==> src/rtl/div_ctrl_pkg.sv <==
// rtl/div_ctrl_pkg.sv - shared types for the divider sequencer
package div_ctrl_pkg;
    typedef enum logic {DIVOP = 1'b0, REMOP = 1'b1} divider_op_t;
endpackage

==> src/rtl/div_ctrl_if.sv <==
// rtl/div_ctrl_if.sv - request, response and divider-side signals of div_ctrl
interface div_ctrl_if #(
    parameter int WORD_BITS = 64
) ();
    import div_ctrl_pkg::*;

    logic                 req_valid;
    logic                 req_ready;
    divider_op_t          req_op;
    logic                 req_unsign;
    logic                 req_word;
    logic [WORD_BITS-1:0] req_a;
    logic [WORD_BITS-1:0] req_b;
    logic                 flush;
    logic                 resp_valid;
    logic                 resp_ready;
    logic [WORD_BITS-1:0] resp_data;
    logic                 busy;
    logic                 div_valid;
    divider_op_t          div_op;
    logic                 div_unsign;
    logic [WORD_BITS-1:0] div_a;
    logic [WORD_BITS-1:0] div_b;
    logic                 div_done;
    logic [WORD_BITS-1:0] div_c;

    modport slave (
        input  req_valid, req_op, req_unsign, req_word, req_a, req_b, flush,
               resp_ready, div_done, div_c,
        output req_ready, resp_valid, resp_data, busy,
               div_valid, div_op, div_unsign, div_a, div_b
    );

    modport master (
        output req_valid, req_op, req_unsign, req_word, req_a, req_b, flush,
               resp_ready, div_done, div_c,
        input  req_ready, resp_valid, resp_data, busy,
               div_valid, div_op, div_unsign, div_a, div_b
    );
endinterface

==> src/rtl/div_ctrl.sv <==
// rtl/div_ctrl.sv - execute-stage sequencer for the shared iterative divider
// Optional result cache enabled by defining DIV_RESULT_CACHE_EN.
module div_ctrl
    import div_ctrl_pkg::*;
#(
    parameter int WORD_BITS = 64,
    parameter int HALF_BITS = 32
) (
    input logic       clk,
    input logic       resetn,
    div_ctrl_if.slave bus
);
    localparam int EXT_BITS = WORD_BITS - HALF_BITS;

    typedef enum logic [2:0] {IDLE, ISSUE, WAIT, CAPT, RESP, DRAIN} state_t;

    state_t               state_q, state_d;
    divider_op_t          op_q;
    logic                 unsign_q, word_q, drain_q;
    logic [WORD_BITS-1:0] a_q, b_q, resp_q;
    logic [WORD_BITS-1:0] ext_a, ext_b, min_neg, fast_data, hit_data;
    logic                 accept, by_zero, overflow, hit;

    function automatic logic [WORD_BITS-1:0] extend(input logic [WORD_BITS-1:0] v,
                                                    input logic word, input logic unsign);
        if (!word) return v;
        if (unsign) return {{EXT_BITS{1'b0}}, v[HALF_BITS-1:0]};
        return {{EXT_BITS{v[HALF_BITS-1]}}, v[HALF_BITS-1:0]};
    endfunction

    function automatic logic [WORD_BITS-1:0] shape(input logic [WORD_BITS-1:0] v,
                                                   input logic word);
        return word ? {{EXT_BITS{v[HALF_BITS-1]}}, v[HALF_BITS-1:0]} : v;
    endfunction

    always_comb begin
        ext_a     = extend(bus.req_a, bus.req_word, bus.req_unsign);
        ext_b     = extend(bus.req_b, bus.req_word, bus.req_unsign);
        min_neg   = bus.req_word ? {{(EXT_BITS+1){1'b1}}, {(HALF_BITS-1){1'b0}}}
                                 : {1'b1, {(WORD_BITS-1){1'b0}}};
        by_zero   = (ext_b == '0);
        overflow  = !bus.req_unsign && (ext_b == '1) && (ext_a == min_neg);
        accept    = (state_q == IDLE) && bus.req_valid && !bus.flush;
        // Architectural results for the cases the divider never sees
        if (by_zero) fast_data = (bus.req_op == DIVOP) ? '1 : ext_a;
        else         fast_data = (bus.req_op == DIVOP) ? ext_a : '0;
        fast_data = shape(fast_data, bus.req_word);
    end

`ifdef DIV_RESULT_CACHE_EN
    logic                 c_valid, c_unsign, c_word, from_div_q;
    divider_op_t          c_op;
    logic [WORD_BITS-1:0] c_a, c_b, c_data;

    always_comb begin
        hit = c_valid && (c_op == bus.req_op) && (c_unsign == bus.req_unsign) &&
              (c_word == bus.req_word) && (c_a == ext_a) && (c_b == ext_b);
        hit_data = c_data;
    end

    always_ff @(posedge clk) begin
        if (!resetn) begin
            c_valid    <= 1'b0;
            c_op       <= DIVOP;
            c_unsign   <= 1'b0;
            c_word     <= 1'b0;
            c_a        <= '0;
            c_b        <= '0;
            c_data     <= '0;
            from_div_q <= 1'b0;
        end else begin
            if (accept) from_div_q <= 1'b0;
            else if (state_q == CAPT) from_div_q <= 1'b1;
            // Only a divider result the consumer actually took is remembered
            if (state_q == RESP && bus.resp_ready && !bus.flush && from_div_q) begin
                c_valid  <= 1'b1;
                c_op     <= op_q;
                c_unsign <= unsign_q;
                c_word   <= word_q;
                c_a      <= a_q;
                c_b      <= b_q;
                c_data   <= resp_q;
            end
        end
    end
`else
    always_comb begin
        hit      = 1'b0;
        hit_data = '0;
    end
`endif

    always_comb begin
        state_d = state_q;
        case (state_q)
            IDLE:  if (accept) state_d = (by_zero || overflow || hit) ? RESP : ISSUE;
            ISSUE: state_d = bus.flush ? IDLE : WAIT;
            WAIT:  if (bus.flush) state_d = DRAIN;
                   else if (bus.div_done) state_d = CAPT;
            CAPT:  state_d = bus.flush ? IDLE : RESP;
            RESP:  if (bus.flush || bus.resp_ready) state_d = IDLE;
            DRAIN: if (drain_q) state_d = IDLE;
            default: state_d = IDLE;
        endcase
    end

    always_ff @(posedge clk) begin
        if (!resetn) begin
            state_q  <= IDLE;
            op_q     <= DIVOP;
            unsign_q <= 1'b0;
            word_q   <= 1'b0;
            a_q      <= '0;
            b_q      <= '0;
            resp_q   <= '0;
            drain_q  <= 1'b0;
        end else begin
            state_q <= state_d;
            if (accept) begin
                op_q     <= bus.req_op;
                unsign_q <= bus.req_unsign;
                word_q   <= bus.req_word;
                a_q      <= ext_a;
                b_q      <= ext_b;
                if (by_zero || overflow) resp_q <= fast_data;
                else if (hit)            resp_q <= hit_data;
            end
            if (state_q == CAPT && !bus.flush) resp_q <= shape(bus.div_c, word_q);
            // drain_q marks that div_done was seen; the following cycle retires the stale div_c
            if (state_q == WAIT && bus.flush) drain_q <= bus.div_done;
            else if (state_q == DRAIN)        drain_q <= !drain_q && bus.div_done;
            else                              drain_q <= 1'b0;
        end
    end

    assign bus.req_ready  = (state_q == IDLE);
    assign bus.resp_valid = (state_q == RESP);
    assign bus.resp_data  = resp_q;
    assign bus.busy       = (state_q != IDLE);
    assign bus.div_valid  = (state_q == ISSUE) && !bus.flush;
    assign bus.div_op     = op_q;
    assign bus.div_unsign = unsign_q;
    assign bus.div_a      = a_q;
    assign bus.div_b      = b_q;
endmodule

==> src/flat_wrapper.sv <==
// flat-port wrapper written by rule: the top's interface ports become plain ports
module div_ctrl_flat import div_ctrl_pkg::*;
#(
    parameter int WORD_BITS = 64,
    parameter int HALF_BITS = 32
)
  (clk, resetn, bus_req_valid, bus_req_op, bus_req_unsign, bus_req_word, bus_req_a, bus_req_b, bus_flush, bus_resp_ready, bus_div_done, bus_div_c, bus_req_ready, bus_resp_valid, bus_resp_data, bus_busy, bus_div_valid, bus_div_op, bus_div_unsign, bus_div_a, bus_div_b);
  div_ctrl_if #(.WORD_BITS(WORD_BITS)) bus_i ();
  input logic clk;
  input logic resetn;
  input wire logic [$bits(bus_i.req_valid)-1:0] bus_req_valid;
  input wire logic [$bits(bus_i.req_op)-1:0] bus_req_op;
  input wire logic [$bits(bus_i.req_unsign)-1:0] bus_req_unsign;
  input wire logic [$bits(bus_i.req_word)-1:0] bus_req_word;
  input wire logic [$bits(bus_i.req_a)-1:0] bus_req_a;
  input wire logic [$bits(bus_i.req_b)-1:0] bus_req_b;
  input wire logic [$bits(bus_i.flush)-1:0] bus_flush;
  input wire logic [$bits(bus_i.resp_ready)-1:0] bus_resp_ready;
  input wire logic [$bits(bus_i.div_done)-1:0] bus_div_done;
  input wire logic [$bits(bus_i.div_c)-1:0] bus_div_c;
  output wire logic [$bits(bus_i.req_ready)-1:0] bus_req_ready;
  output wire logic [$bits(bus_i.resp_valid)-1:0] bus_resp_valid;
  output wire logic [$bits(bus_i.resp_data)-1:0] bus_resp_data;
  output wire logic [$bits(bus_i.busy)-1:0] bus_busy;
  output wire logic [$bits(bus_i.div_valid)-1:0] bus_div_valid;
  output wire logic [$bits(bus_i.div_op)-1:0] bus_div_op;
  output wire logic [$bits(bus_i.div_unsign)-1:0] bus_div_unsign;
  output wire logic [$bits(bus_i.div_a)-1:0] bus_div_a;
  output wire logic [$bits(bus_i.div_b)-1:0] bus_div_b;
  assign bus_i.req_valid = bus_req_valid;
  assign bus_i.req_op = bus_req_op;
  assign bus_i.req_unsign = bus_req_unsign;
  assign bus_i.req_word = bus_req_word;
  assign bus_i.req_a = bus_req_a;
  assign bus_i.req_b = bus_req_b;
  assign bus_i.flush = bus_flush;
  assign bus_i.resp_ready = bus_resp_ready;
  assign bus_i.div_done = bus_div_done;
  assign bus_i.div_c = bus_div_c;
  assign bus_req_ready = bus_i.req_ready;
  assign bus_resp_valid = bus_i.resp_valid;
  assign bus_resp_data = bus_i.resp_data;
  assign bus_busy = bus_i.busy;
  assign bus_div_valid = bus_i.div_valid;
  assign bus_div_op = bus_i.div_op;
  assign bus_div_unsign = bus_i.div_unsign;
  assign bus_div_a = bus_i.div_a;
  assign bus_div_b = bus_i.div_b;
  div_ctrl #(.WORD_BITS(WORD_BITS), .HALF_BITS(HALF_BITS)) u_core (.clk(clk), .resetn(resetn), .bus(bus_i));
endmodule
==> config.mk <==
export PLATFORM = asap7
export DESIGN_NAME = div_ctrl_flat
export DESIGN_NICKNAME = d
export VERILOG_FILES = /design/src/rtl/div_ctrl_pkg.sv /design/src/rtl/div_ctrl_if.sv /design/src/rtl/div_ctrl.sv /design/src/flat_wrapper.sv
export SDC_FILE = /design/constraint.sdc
export NUM_CORES = 1
export LEC_CHECK = 0
export BUFFER_PORTS_ARGS = -buffer_cell BUFx2_ASAP7_75t_R
export CAP_MARGIN = 20
export CORE_MARGIN = 1
export CORE_UTILIZATION = 35
export CORNER = TC
export DETAILED_ROUTE_END_ITERATION = 8
export HOLD_SLACK_MARGIN = 6.0
export PLACE_DENSITY = 0.57
export SYNTH_ARGS = -nofsm -noshare
export SYNTH_HDL_FRONTEND = slang
export SYNTH_SLANG_ARGS = --single-unit
export TNS_END_PERCENT = 50
==> constraint.sdc <==
# times in ps, capacitances in fF
create_clock -name clk -period 970 [get_ports clk]
set_clock_uncertainty 10 [all_clocks]
set_input_delay 145.5 -clock clk [delete_from_list [all_inputs] [get_ports clk]]
set_output_delay 145.5 -clock clk [all_outputs]
set_load 2 [all_outputs]
==> results of run 1 <==
critical path: stages:
cell and delay (ps):
BUFx2 29, INVx2 66, BUFx3 71, AOI211x1 97, AO21x1 131, OA221x2 85, AO32x1 37
logic make-up after synthesis:
family          synth area share, %
compound gates                 32.2
xor+xnor                      0.212
fa+ha+maj                     0.173
buf+inv                        11.8
flops                          38.3
simple gates                   17.3
per-layer routing:
layer	part of all wire [%]	track usage, %	vias to the layer above
M1	-	-	4846
M2	39	25.2	6819
M3	43	19.7	902
M4	12	5.15	246
M5	6.8	5.01	0
M6	0	0	0
M7	0	0	-
sequential cells by signal (all words and copies together) (netlist names):
| register | flops |
|---|---|
| u_core.bus.div_op | 1 |
| u_core.bus.div_b | 64 |
| u_core.bus.div_a | 64 |
| u_core.state_q | 3 |
| u_core.drain_q | 1 |
| u_core.bus.div_unsign | 1 |
| u_core.word_q | 1 |
| u_core.bus.resp_data | 64 |
power by group through the flow:
stage,clock [mW],combinational [mW],sequential [mW]
global placement,0,0.268,0.324
CTS,0.194,0.270,0.314
global route,0.201,0.283,0.315
floorplan,0,0.201,0.318
detailed placement,0,0.269,0.324
finish,0.190,0.270,0.314
how the worst max path moves through the flow:
stage / startpoint / end / slack (ps) / cells after the start
2_1_floorplan: bus_req_word / u_core.bus.resp_data[34] / 487 / 11
3_3_place_gp: bus_req_word / u_core.bus.resp_data[31] / 282 / 7
3_5_place_dp: bus_req_word / u_core.bus.resp_data[31] / 275 / 7
4_1_cts: bus_req_word / u_core.bus.resp_data[55] / 371 / 7
5_1_grt: bus_req_word / u_core.bus.resp_data[31] / 350 / 7
6_report: bus_req_word / u_core.bus.resp_data[55] / 363 / 7
layout by cell type (no fill, tap or decap), types with 18 or more instances in the layout:
cell,netlist,layout
OR4x1,21,21
OR2x2,133,133
OA211x2,133,133
DFFHQNx1,199,199
AO21x1,101,101
AO221x1,31,31
OA221x2,23,23
BUFx10,0,18
BUFx2,104,399
OA21x2,68,68
OA31x2,23,23
AND3x1,61,61
INVx1,214,213
metrics by stage:
stage | hold WS, ps | instance area [um^2] | utilization [%] | total power, mW | instances
after floorplan | 64.3 | 151 | - | 0.520 | 1210
after CTS | 57.9 | 182 | 42.9 | 0.778 | 1688
after global routing | 57.8 | 182 | 42.9 | 0.800 | 1688
after global placement | 57.3 | 177 | 41.6 | 0.592 | 1657
after detailed placement | 57.8 | 177 | 41.7 | 0.593 | 1658
final | 58.7 | 182 | 42.9 | 0.775 | 1688
cell type report:
| cell class | count | area [um^2] |
|---|---|---|
| clock buffer | 22 | 4.27 |
| clock inverter | 8 | 0.773 |
| fill | 2257 | 243 |
| inverter | 214 | 9.37 |
| multi-input combinational | 685 | 75.5 |
| sequential | 199 | 58.0 |
| tap | 152 | 4.43 |
| timing repair buffer | 408 | 30.1 |
==> results.md, run 1 <==
- Setup TNS: 0 ps
- Layout cell share with drive strength beyond 1: between 50% and 60%
- Final worst-path cycle share: a little over three fifths
- Clk pwr share: about a quarter
- Die Width: around 23 um
- Flop2flop setup slack: between 400 and 500 ps
- TritonRoute pass-1 iters: 4
- Antenna diode count: 0
- Max Freq: between 1500 and 2000 MHz
- IO Pins: between 300 and 400
- Worst skew pair latency: 92 ps
- Worst Hold End: u_core.bus.resp_data[53]
- Min Tclk post-route: slightly above 600 ps
- CTS resizes: 0
- Vias: between 10000 and 15000
- Setup WS post-layout: 363 ps
- Core area: about 430 um^2
- Grt total ovfl: 0
- Initial DRC Count: between 300 and 400
- Hold Crit Depth: 2
- Ys async rst share: 0%
- Gpl congestion: 0.567
- Gr usage total: between 10% and 20%
- Sequential share of the synthesized area: 38.3%
- Synth area leaders: DFFHQNx1, OA211x2, OR2x2
- Initial core utilization: a little over a third
- Syn. warnings: 1
- # DRC: 0
- Max-slew violation count: 0
- Hold Startpoint: u_core.bus.resp_data[53]
- Hold Vio Cnt, Final: 0
- Setup Slack @ Placement: 275 ps
- Worst Path Arrival: roughly 680 ps
- CP Max Fanout: 40
- Port-buffer cells: 398
- FF+latch count, synth: about 200
- Final net count: 1726
- Post-synthesis net count: between 1000 and 1500
- DIE HEIGHT: ~23 um
- Critical path class: in2reg
- Vias in the first global route: 11700
- Logic pwr share: between 30% and 40%
- Sequential group share of total power: around two fifths
- Num CTS Buffers: 17
- Synth cell count leaders: INVx1, DFFHQNx1, OA211x2, OR2x2, BUFx2
- Avg Cell Area, Syn: 0.125 um^2
- Root buf cell: BUFx4
- Cell area after synthesis: ~150 um^2
- Unrepaired setup endpoints after global routing: false
- CTS sink count: between 150 and 200
- Area leader, netlist: DFFHQNx1
- Post-DRT Antenna Nets: 0
- CTS H-tree lvls: 4
- Top_reg_cell synth: DFFHQNx1
- Rows: 76
- Layout area overhead: 20.6%
- Largest net degree at the start of global routing: 109
- Pint: roughly 0.54 mW
- FF-to-FF path depth: 9
- Synth unique cells: 34
- Power density over the cells: 4250 nW/um^2
- Most numerous cell in the Yosys netlist: INVx1
- Setup Buffers After CTS: 0
- Switch share: 29.9%
- Critical R2R Launch: u_core.state_q[0]
- First-pass GRT wire length: between 6000 and 7000 um
- Max-cap violations: 0
- Clock Tree Buf Depth: 2
- Switch Pwr: 0.232 mW
- HP Class: reg2reg
- Peak supply drop: about 1.7 mV
- Die area: 520 um^2
- Reg clk slew, reported paths: about 19 ps
- DP HPWL: around 3600 um
- Wirelength, routed: ~4900 um
- Crit start category: input pin
- Leak Pwr: about 170 nW
- Share of the synthesized area in the top cell type: about two fifths
- Final setup vio count: 0
- Wire length on M3: 2080 um
- Outcome: finished clean
- WL M2: ~1900 um
- CTS tree: done
- R2r endpoint: u_core.bus.resp_data[62]
- DR vias/cell: 7.59
- M4 wire length: around 570 um
- Hold Buf Count CTS: 0
- CP required: about 1000 ps
- Routed WL per cell: about 2.9 um
- Slew @ Worst Pin: between 200 and 300 ps
- Cells after Synth: between 1000 and 1500
- Slew headroom: roughly 15%
- Crit end category: flip-flop
Power figures use the tool's default switching activity.
==> inputs of run 2 (changes only) <==
--- a/config.mk
+++ b/config.mk
@@ -12,7 +12,7 @@
 export CORNER = TC
 export DETAILED_ROUTE_END_ITERATION = 8
 export HOLD_SLACK_MARGIN = 6.0
-export PLACE_DENSITY = 0.57
+export PLACE_DENSITY = 0.59
 export SYNTH_ARGS = -nofsm -noshare
 export SYNTH_HDL_FRONTEND = slang
 export SYNTH_SLANG_ARGS = --single-unit
==> constraint.sdc (replaced) <==
# times in ps, capacitances in fF
create_clock -name clk -period 512 [get_ports clk]
set_clock_uncertainty 10 [all_clocks]
set_input_delay 76.8 -clock clk [delete_from_list [all_inputs] [get_ports clk]]
set_output_delay 76.8 -clock clk [all_outputs]
set_load 2 [all_outputs]
==> run 2 against run 1 <==
Effect of this change: first-iteration DRC count decreased by 6.3%; core utilization increased by 1.7 points; critical path type is now reg2reg; global-route usage increased by 0.12 points; the flow now finishes with violations (max-slew violations); highest routed layer unchanged; largest cell class unchanged; register-to-register slack got worse by 370 ps; die area unchanged.
==> results.md, run 2 (synthesis gave the netlist of run 1 again) <==
- Final setup vio count: 0
- Layout area overhead: 25.4%
- Fill cells: 2226
- Max-cap violations: 0
- CTS tree: done
- Failing checks: max-slew violations
- Setup crit start: u_core.state_q[0]
- Wirelength, routed: between 4000 and 5000 um
- FF-to-FF path depth: 5
- Layout cell share with drive strength beyond 1: between 50% and 60%
- DP HPWL: roughly 3600 um
- Antenna diode count: 0
- CP required: 585 ps
- First-pass GRT wire length: between 7000 and 8000 um
- CTS sink count: 199
- Post-DRT Antenna Nets: 0
- Most frequent cells in the layout: BUFx2, INVx1, DFFHQNx1
- Crit start category: flip-flop
- # DRC: 0
- Min Tclk post-route: ~460 ps
- R2r endpoint: u_core.bus.div_a[51]
- DIE HEIGHT: approximately 23 um
- Root buf cell: BUFx4
- Reg clk slew, reported paths: 18 ps
- TritonRoute pass-1 iters: 4
- Final worst-path cycle share: about nine tenths
- IO Pins: 399
- Num CTS Buffers: 17
- Peak supply drop: a little under 3 mV
- WL M2: roughly 1900 um
- Hold Vio Cnt, Final: 0
- Worst skew pair latency: 93 ps
- CTS resizes: 0
- Rows: between 70 and 80
- Routed WL per cell: 2.78 um
- Setup TNS: 0 ps
- Gr usage total: between 10% and 20%
- Vias: roughly 13000
- CP Max Fanout: 130
- M4 wire length: slightly below 600 um
- Crit end category: flip-flop
- Max-slew violation count: 67
- Wire length on M3: 2120 um
- Grt total ovfl: 0
- CTS H-tree lvls: 4
- Gpl congestion: ~0.57
- Slew @ Worst Pin: between 400 and 500 ps
- Outcome: finished with violations
- Critical path class: reg2reg
- Hold WS: about 17 ps
- Unrepaired setup endpoints after global routing: false
- Slew headroom: -32.2%
- Critical R2R Launch: u_core.state_q[0]
- Power density over the cells: ~7900 nW/um^2
- DR vias/cell: roughly 7.5
- Largest net degree at the start of global routing: approximately 130
- Hold Startpoint: bus_req_a[31]
- Leak Pwr: 183 nW
- Die area: between 500 and 600 um^2
- Worst Path Arrival: around 530 ps
- HP Class: in2reg
- Setup Buffers After CTS: 0
- Commonest non-fill, non-tap cell in the layout: BUFx2
- DR top layer: M5
- Initial core utilization: between 30% and 40%
- Hold Crit Depth: 2
- Core area: 426 um^2
- Die Width: 22.8 um
- Port-buffer cells: 398
- Clock Tree Buf Depth: 2
- Final net count: 1805
- Worst Hold End: u_core.bus.div_a[31]
- Initial DRC Count: around 280
- Flop2flop setup slack: roughly 52 ps
- Max Freq: 2180 MHz
- Vias in the first global route: between 10000 and 15000
[run 2: power by group]
group	internal (mW)	total, mW	switching (mW)
Clock	0.202	0.390	0.188
Combinational	0.283	0.523	0.240
Sequential	0.569	0.591	0.0223
[run 2: final cells by class]
class / count / area [um^2] / area share (%)
multi-input cells: 685 / 75.5 / 39.8
flip-flops and latches: 199 / 58.0 / 30.6
repair buffers: 487 / 36.2 / 19.1
inverters: 214 / 9.37 / 4.94
clock buffers: 23 / 4.71 / 2.48
well taps: 152 / 4.43 / 2.34
clock inverters: 9 / 1.53 / 0.807
[run 2: routing by layer]
layer	up-vias	track usage, %
M1	5006	-
M2	7093	25.9
M3	989	20.0
M4	251	5.65
M5	0	4.15
M6	0	0
M7	-	0
[run 2: critical path, cell delays in order (launching register included)]
cell,delay (ps)
DFFHQNx1,86
AND3x2,44
INVx1,14
OR3x1,40
BUFx6f,36
OA211x2,87
[run 2: per-stage QoR]
stage / std cells / worst slack, ps / utilization, % / cell area (um^2) / total power, mW
after detailed placement: 1672 / 41.3 / 42.0 / 179 / 1.12
after floorplan: 1210 / 97.8 / - / 151 / 0.984
final: 1769 / 52.5 / 44.6 / 190 / 1.50
after CTS: 1767 / 118 / 44.6 / 190 / 1.51
after global placement: 1672 / 41.8 / 42.0 / 179 / 1.12
after global routing: 1769 / 93.8 / 44.6 / 190 / 1.55
[run 2: worst max-delay path by stage]
stage / endpoint / slack (ps) / cells after the start
finish: u_core.bus.div_a[51] / 52 / 5
global route: u_core.bus.div_b[28] / 94 / 5
detailed placement: u_core.bus.resp_data[22] / 41 / 9
global placement: u_core.bus.resp_data[24] / 42 / 9
CTS: u_core.bus.resp_data[23] / 118 / 10
floorplan: u_core.bus.resp_data[34] / 98 / 11
[run 2: timing repair]
action	CTS	global route
setup endpoints to repair	0	0
hold buffers	63	2
hold endpoints to repair	63	2
==> inputs of run 3 (changes only) <==
--- a/config.mk
+++ b/config.mk
@@ -7,6 +7,7 @@
 export LEC_CHECK = 0
 export BUFFER_PORTS_ARGS = -buffer_cell BUFx2_ASAP7_75t_R
 export CAP_MARGIN = 20
+export CORE_ASPECT_RATIO = 1.2
 export CORE_MARGIN = 1
 export CORE_UTILIZATION = 35
 export CORNER = TC
==> run 3 against run 2 <==
Effect of this change: the flow now finishes without violations; clock-buffer cell count shrank 4; cell area down 0.84%; total power is 6.4% higher; sequential share of layout area increased by 0.26 points; fmax up 12%; critical path depth rose by 1; largest power group unchanged; via count fell by 2.7%; core utilization down 0.82 points; critical path type unchanged; register-to-register slack better by 51 ps; die area barely moved.
==> results.md, run 3 (synthesis gave the netlist of run 1 again) <==
- GR Util M3: roughly a fifth
- DP HPWL: around 3600 um
- CTS sink count: between 150 and 200
- Reg clk slew, reported paths: between 15 and 20 ps
- Power density over the cells: between 8000 and 9000 nW/um^2
- Max Freq: between 2000 and 2500 MHz
- CP Cell Sequence: AND3x2, AND3x1, BUFx3, AND2x2, AO221x1, OA21x2
- Tot Pwr: roughly 1.6 mW
- Crit start category: flip-flop
- Critical path's top delay family: simple AND/OR/NAND/NOR gates
- CP Max Fanout: 31
- Buffers & Inverters on Critical Path: 1
- Setup Buffers After CTS: 0
- Setup WS post-layout: approximately 100 ps
- Port-buffer cells: ~400
- First-pass GRT wire length: a little over 7000 um
- Levels on crit path: 6
- Layout area overhead: 24.4%
- Min Tclk post-route: between 400 and 500 ps
- Hold Crit Depth: 2
- DR vias/cell: between 7 and 8
- Hold WS: roughly 15 ps
- Clock Tree Buf Depth: 2
- Final worst-path cycle share: 79.8%
- Num CTS Buffers: 17
- Initial core utilization: about a third
- Final core occ: 43.8%
- Unrepaired setup endpoints after global routing: false
- Slowest CP cell: DFFHQNx1
- Crit end category: flip-flop
- Antenna diode count: 0
- GRT M4 Usage: approximately 4.3%
- Busiest grt layer: M2
- Gpl congestion: between 0.5 and 0.6
- # DRC: 0
- Die area: approximately 520 um^2
- Critical path class: reg2reg
- Initial DRC Count: approximately 290
- Worst Path Arrival: between 400 and 500 ps
- Commonest non-fill, non-tap cell in the layout: BUFx2
- Vias in the first global route: 11900
- Die Width: approximately 21 um
- Leak Pwr: roughly 180 nW
- Slew @ Worst Pin: ~270 ps
- Grt total ovfl: 0
- Gr usage total: 11.1%
- HP Class: in2reg
- Worst skew pair latency: 82 ps
- Max-cap violations: 0
- TritonRoute pass-1 iters: 5
- IO Pins: roughly 400
- Max-slew violation count: 0
- Setup Slack @ Placement: roughly 40 ps
- Slowest stage delay, CP: around 85 ps
- Hold Vio Cnt, Final: 0
- Setup TNS: 0 ps
- DIE HEIGHT: between 20 and 25 um
- CTS H-tree lvls: 4
- Routed WL per cell: between 2 and 3 um
- Post-DRT Antenna Nets: 0
- Wirelength, routed: 4860 um
- Vias: between 10000 and 15000
- Outcome: finished clean
- Fill cells: about 2200
- CTS resizes: 0
- CTS tree: done
- Core area: 430 um^2
- Largest net degree at the start of global routing: roughly 130
- Slew headroom: around 16%
- FF-to-FF path depth: 6
- Final net count: around 1700
- Most frequent cells in the layout: BUFx2, INVx1, DFFHQNx1
- M2 Track Usage GR: roughly a quarter
- Hold Buf Count CTS: 0
- Layout cell share with drive strength beyond 1: roughly 55%
- Root buf cell: BUFx8
- CP required: 568 ps
- Final setup vio count: 0
- Peak supply drop: 3.02 mV
- Rows: between 80 and 90
==> run 3: layout make-up <==
type | count | area [um^2] | area share (%)
sequential | 199 | 58.0 | 30.8
tap | 168 | 4.90 | 2.60
inverter | 214 | 9.37 | 4.98
clock inverter | 13 | 2.51 | 1.33
timing repair buffer | 424 | 31.7 | 16.9
clock buffer | 19 | 6.18 | 3.28
multi-input combinational | 685 | 75.5 | 40.1
==> run 3: routing by layer <==
| metal | vias to the layer above | part of all wire (%) | wire [um] |
|---|---|---|---|
| M5 | 0 | 6.5 | 317 |
| M6 | 0 | 0 | 0 |
| M1 | 4880 | - | - |
| M4 | 264 | 11 | 520 |
| M7 | - | 0 | 0 |
| M2 | 6850 | 38 | 1860 |
| M3 | 982 | 45 | 2170 |
==> run 3: final timing paths <==
path / to / from / slack, ps
max: u_core.bus.resp_data[25] / u_core.state_q[0] / 103
min: u_core.bus.div_op / bus_req_op / 15
max reg2reg: u_core.bus.resp_data[25] / u_core.state_q[0] / 103
min reg2reg: u_core.bus.resp_data[61] / u_core.bus.resp_data[61] / 58
==> run 3: per-stage QoR <==
step / instances / instance area (um^2)
2_1_floorplan: 1210 / 151
3_3_place_gp: 1690 / 180
3_5_place_dp: 1690 / 180
4_1_cts: 1722 / 188
5_1_grt: 1722 / 188
6_report: 1722 / 188
==> run 3: where the power goes <==
group          switching, mW  internal, mW
clock                  0.217         0.278
sequential            0.0226         0.572
combinational          0.237         0.274
total                  0.476          1.12
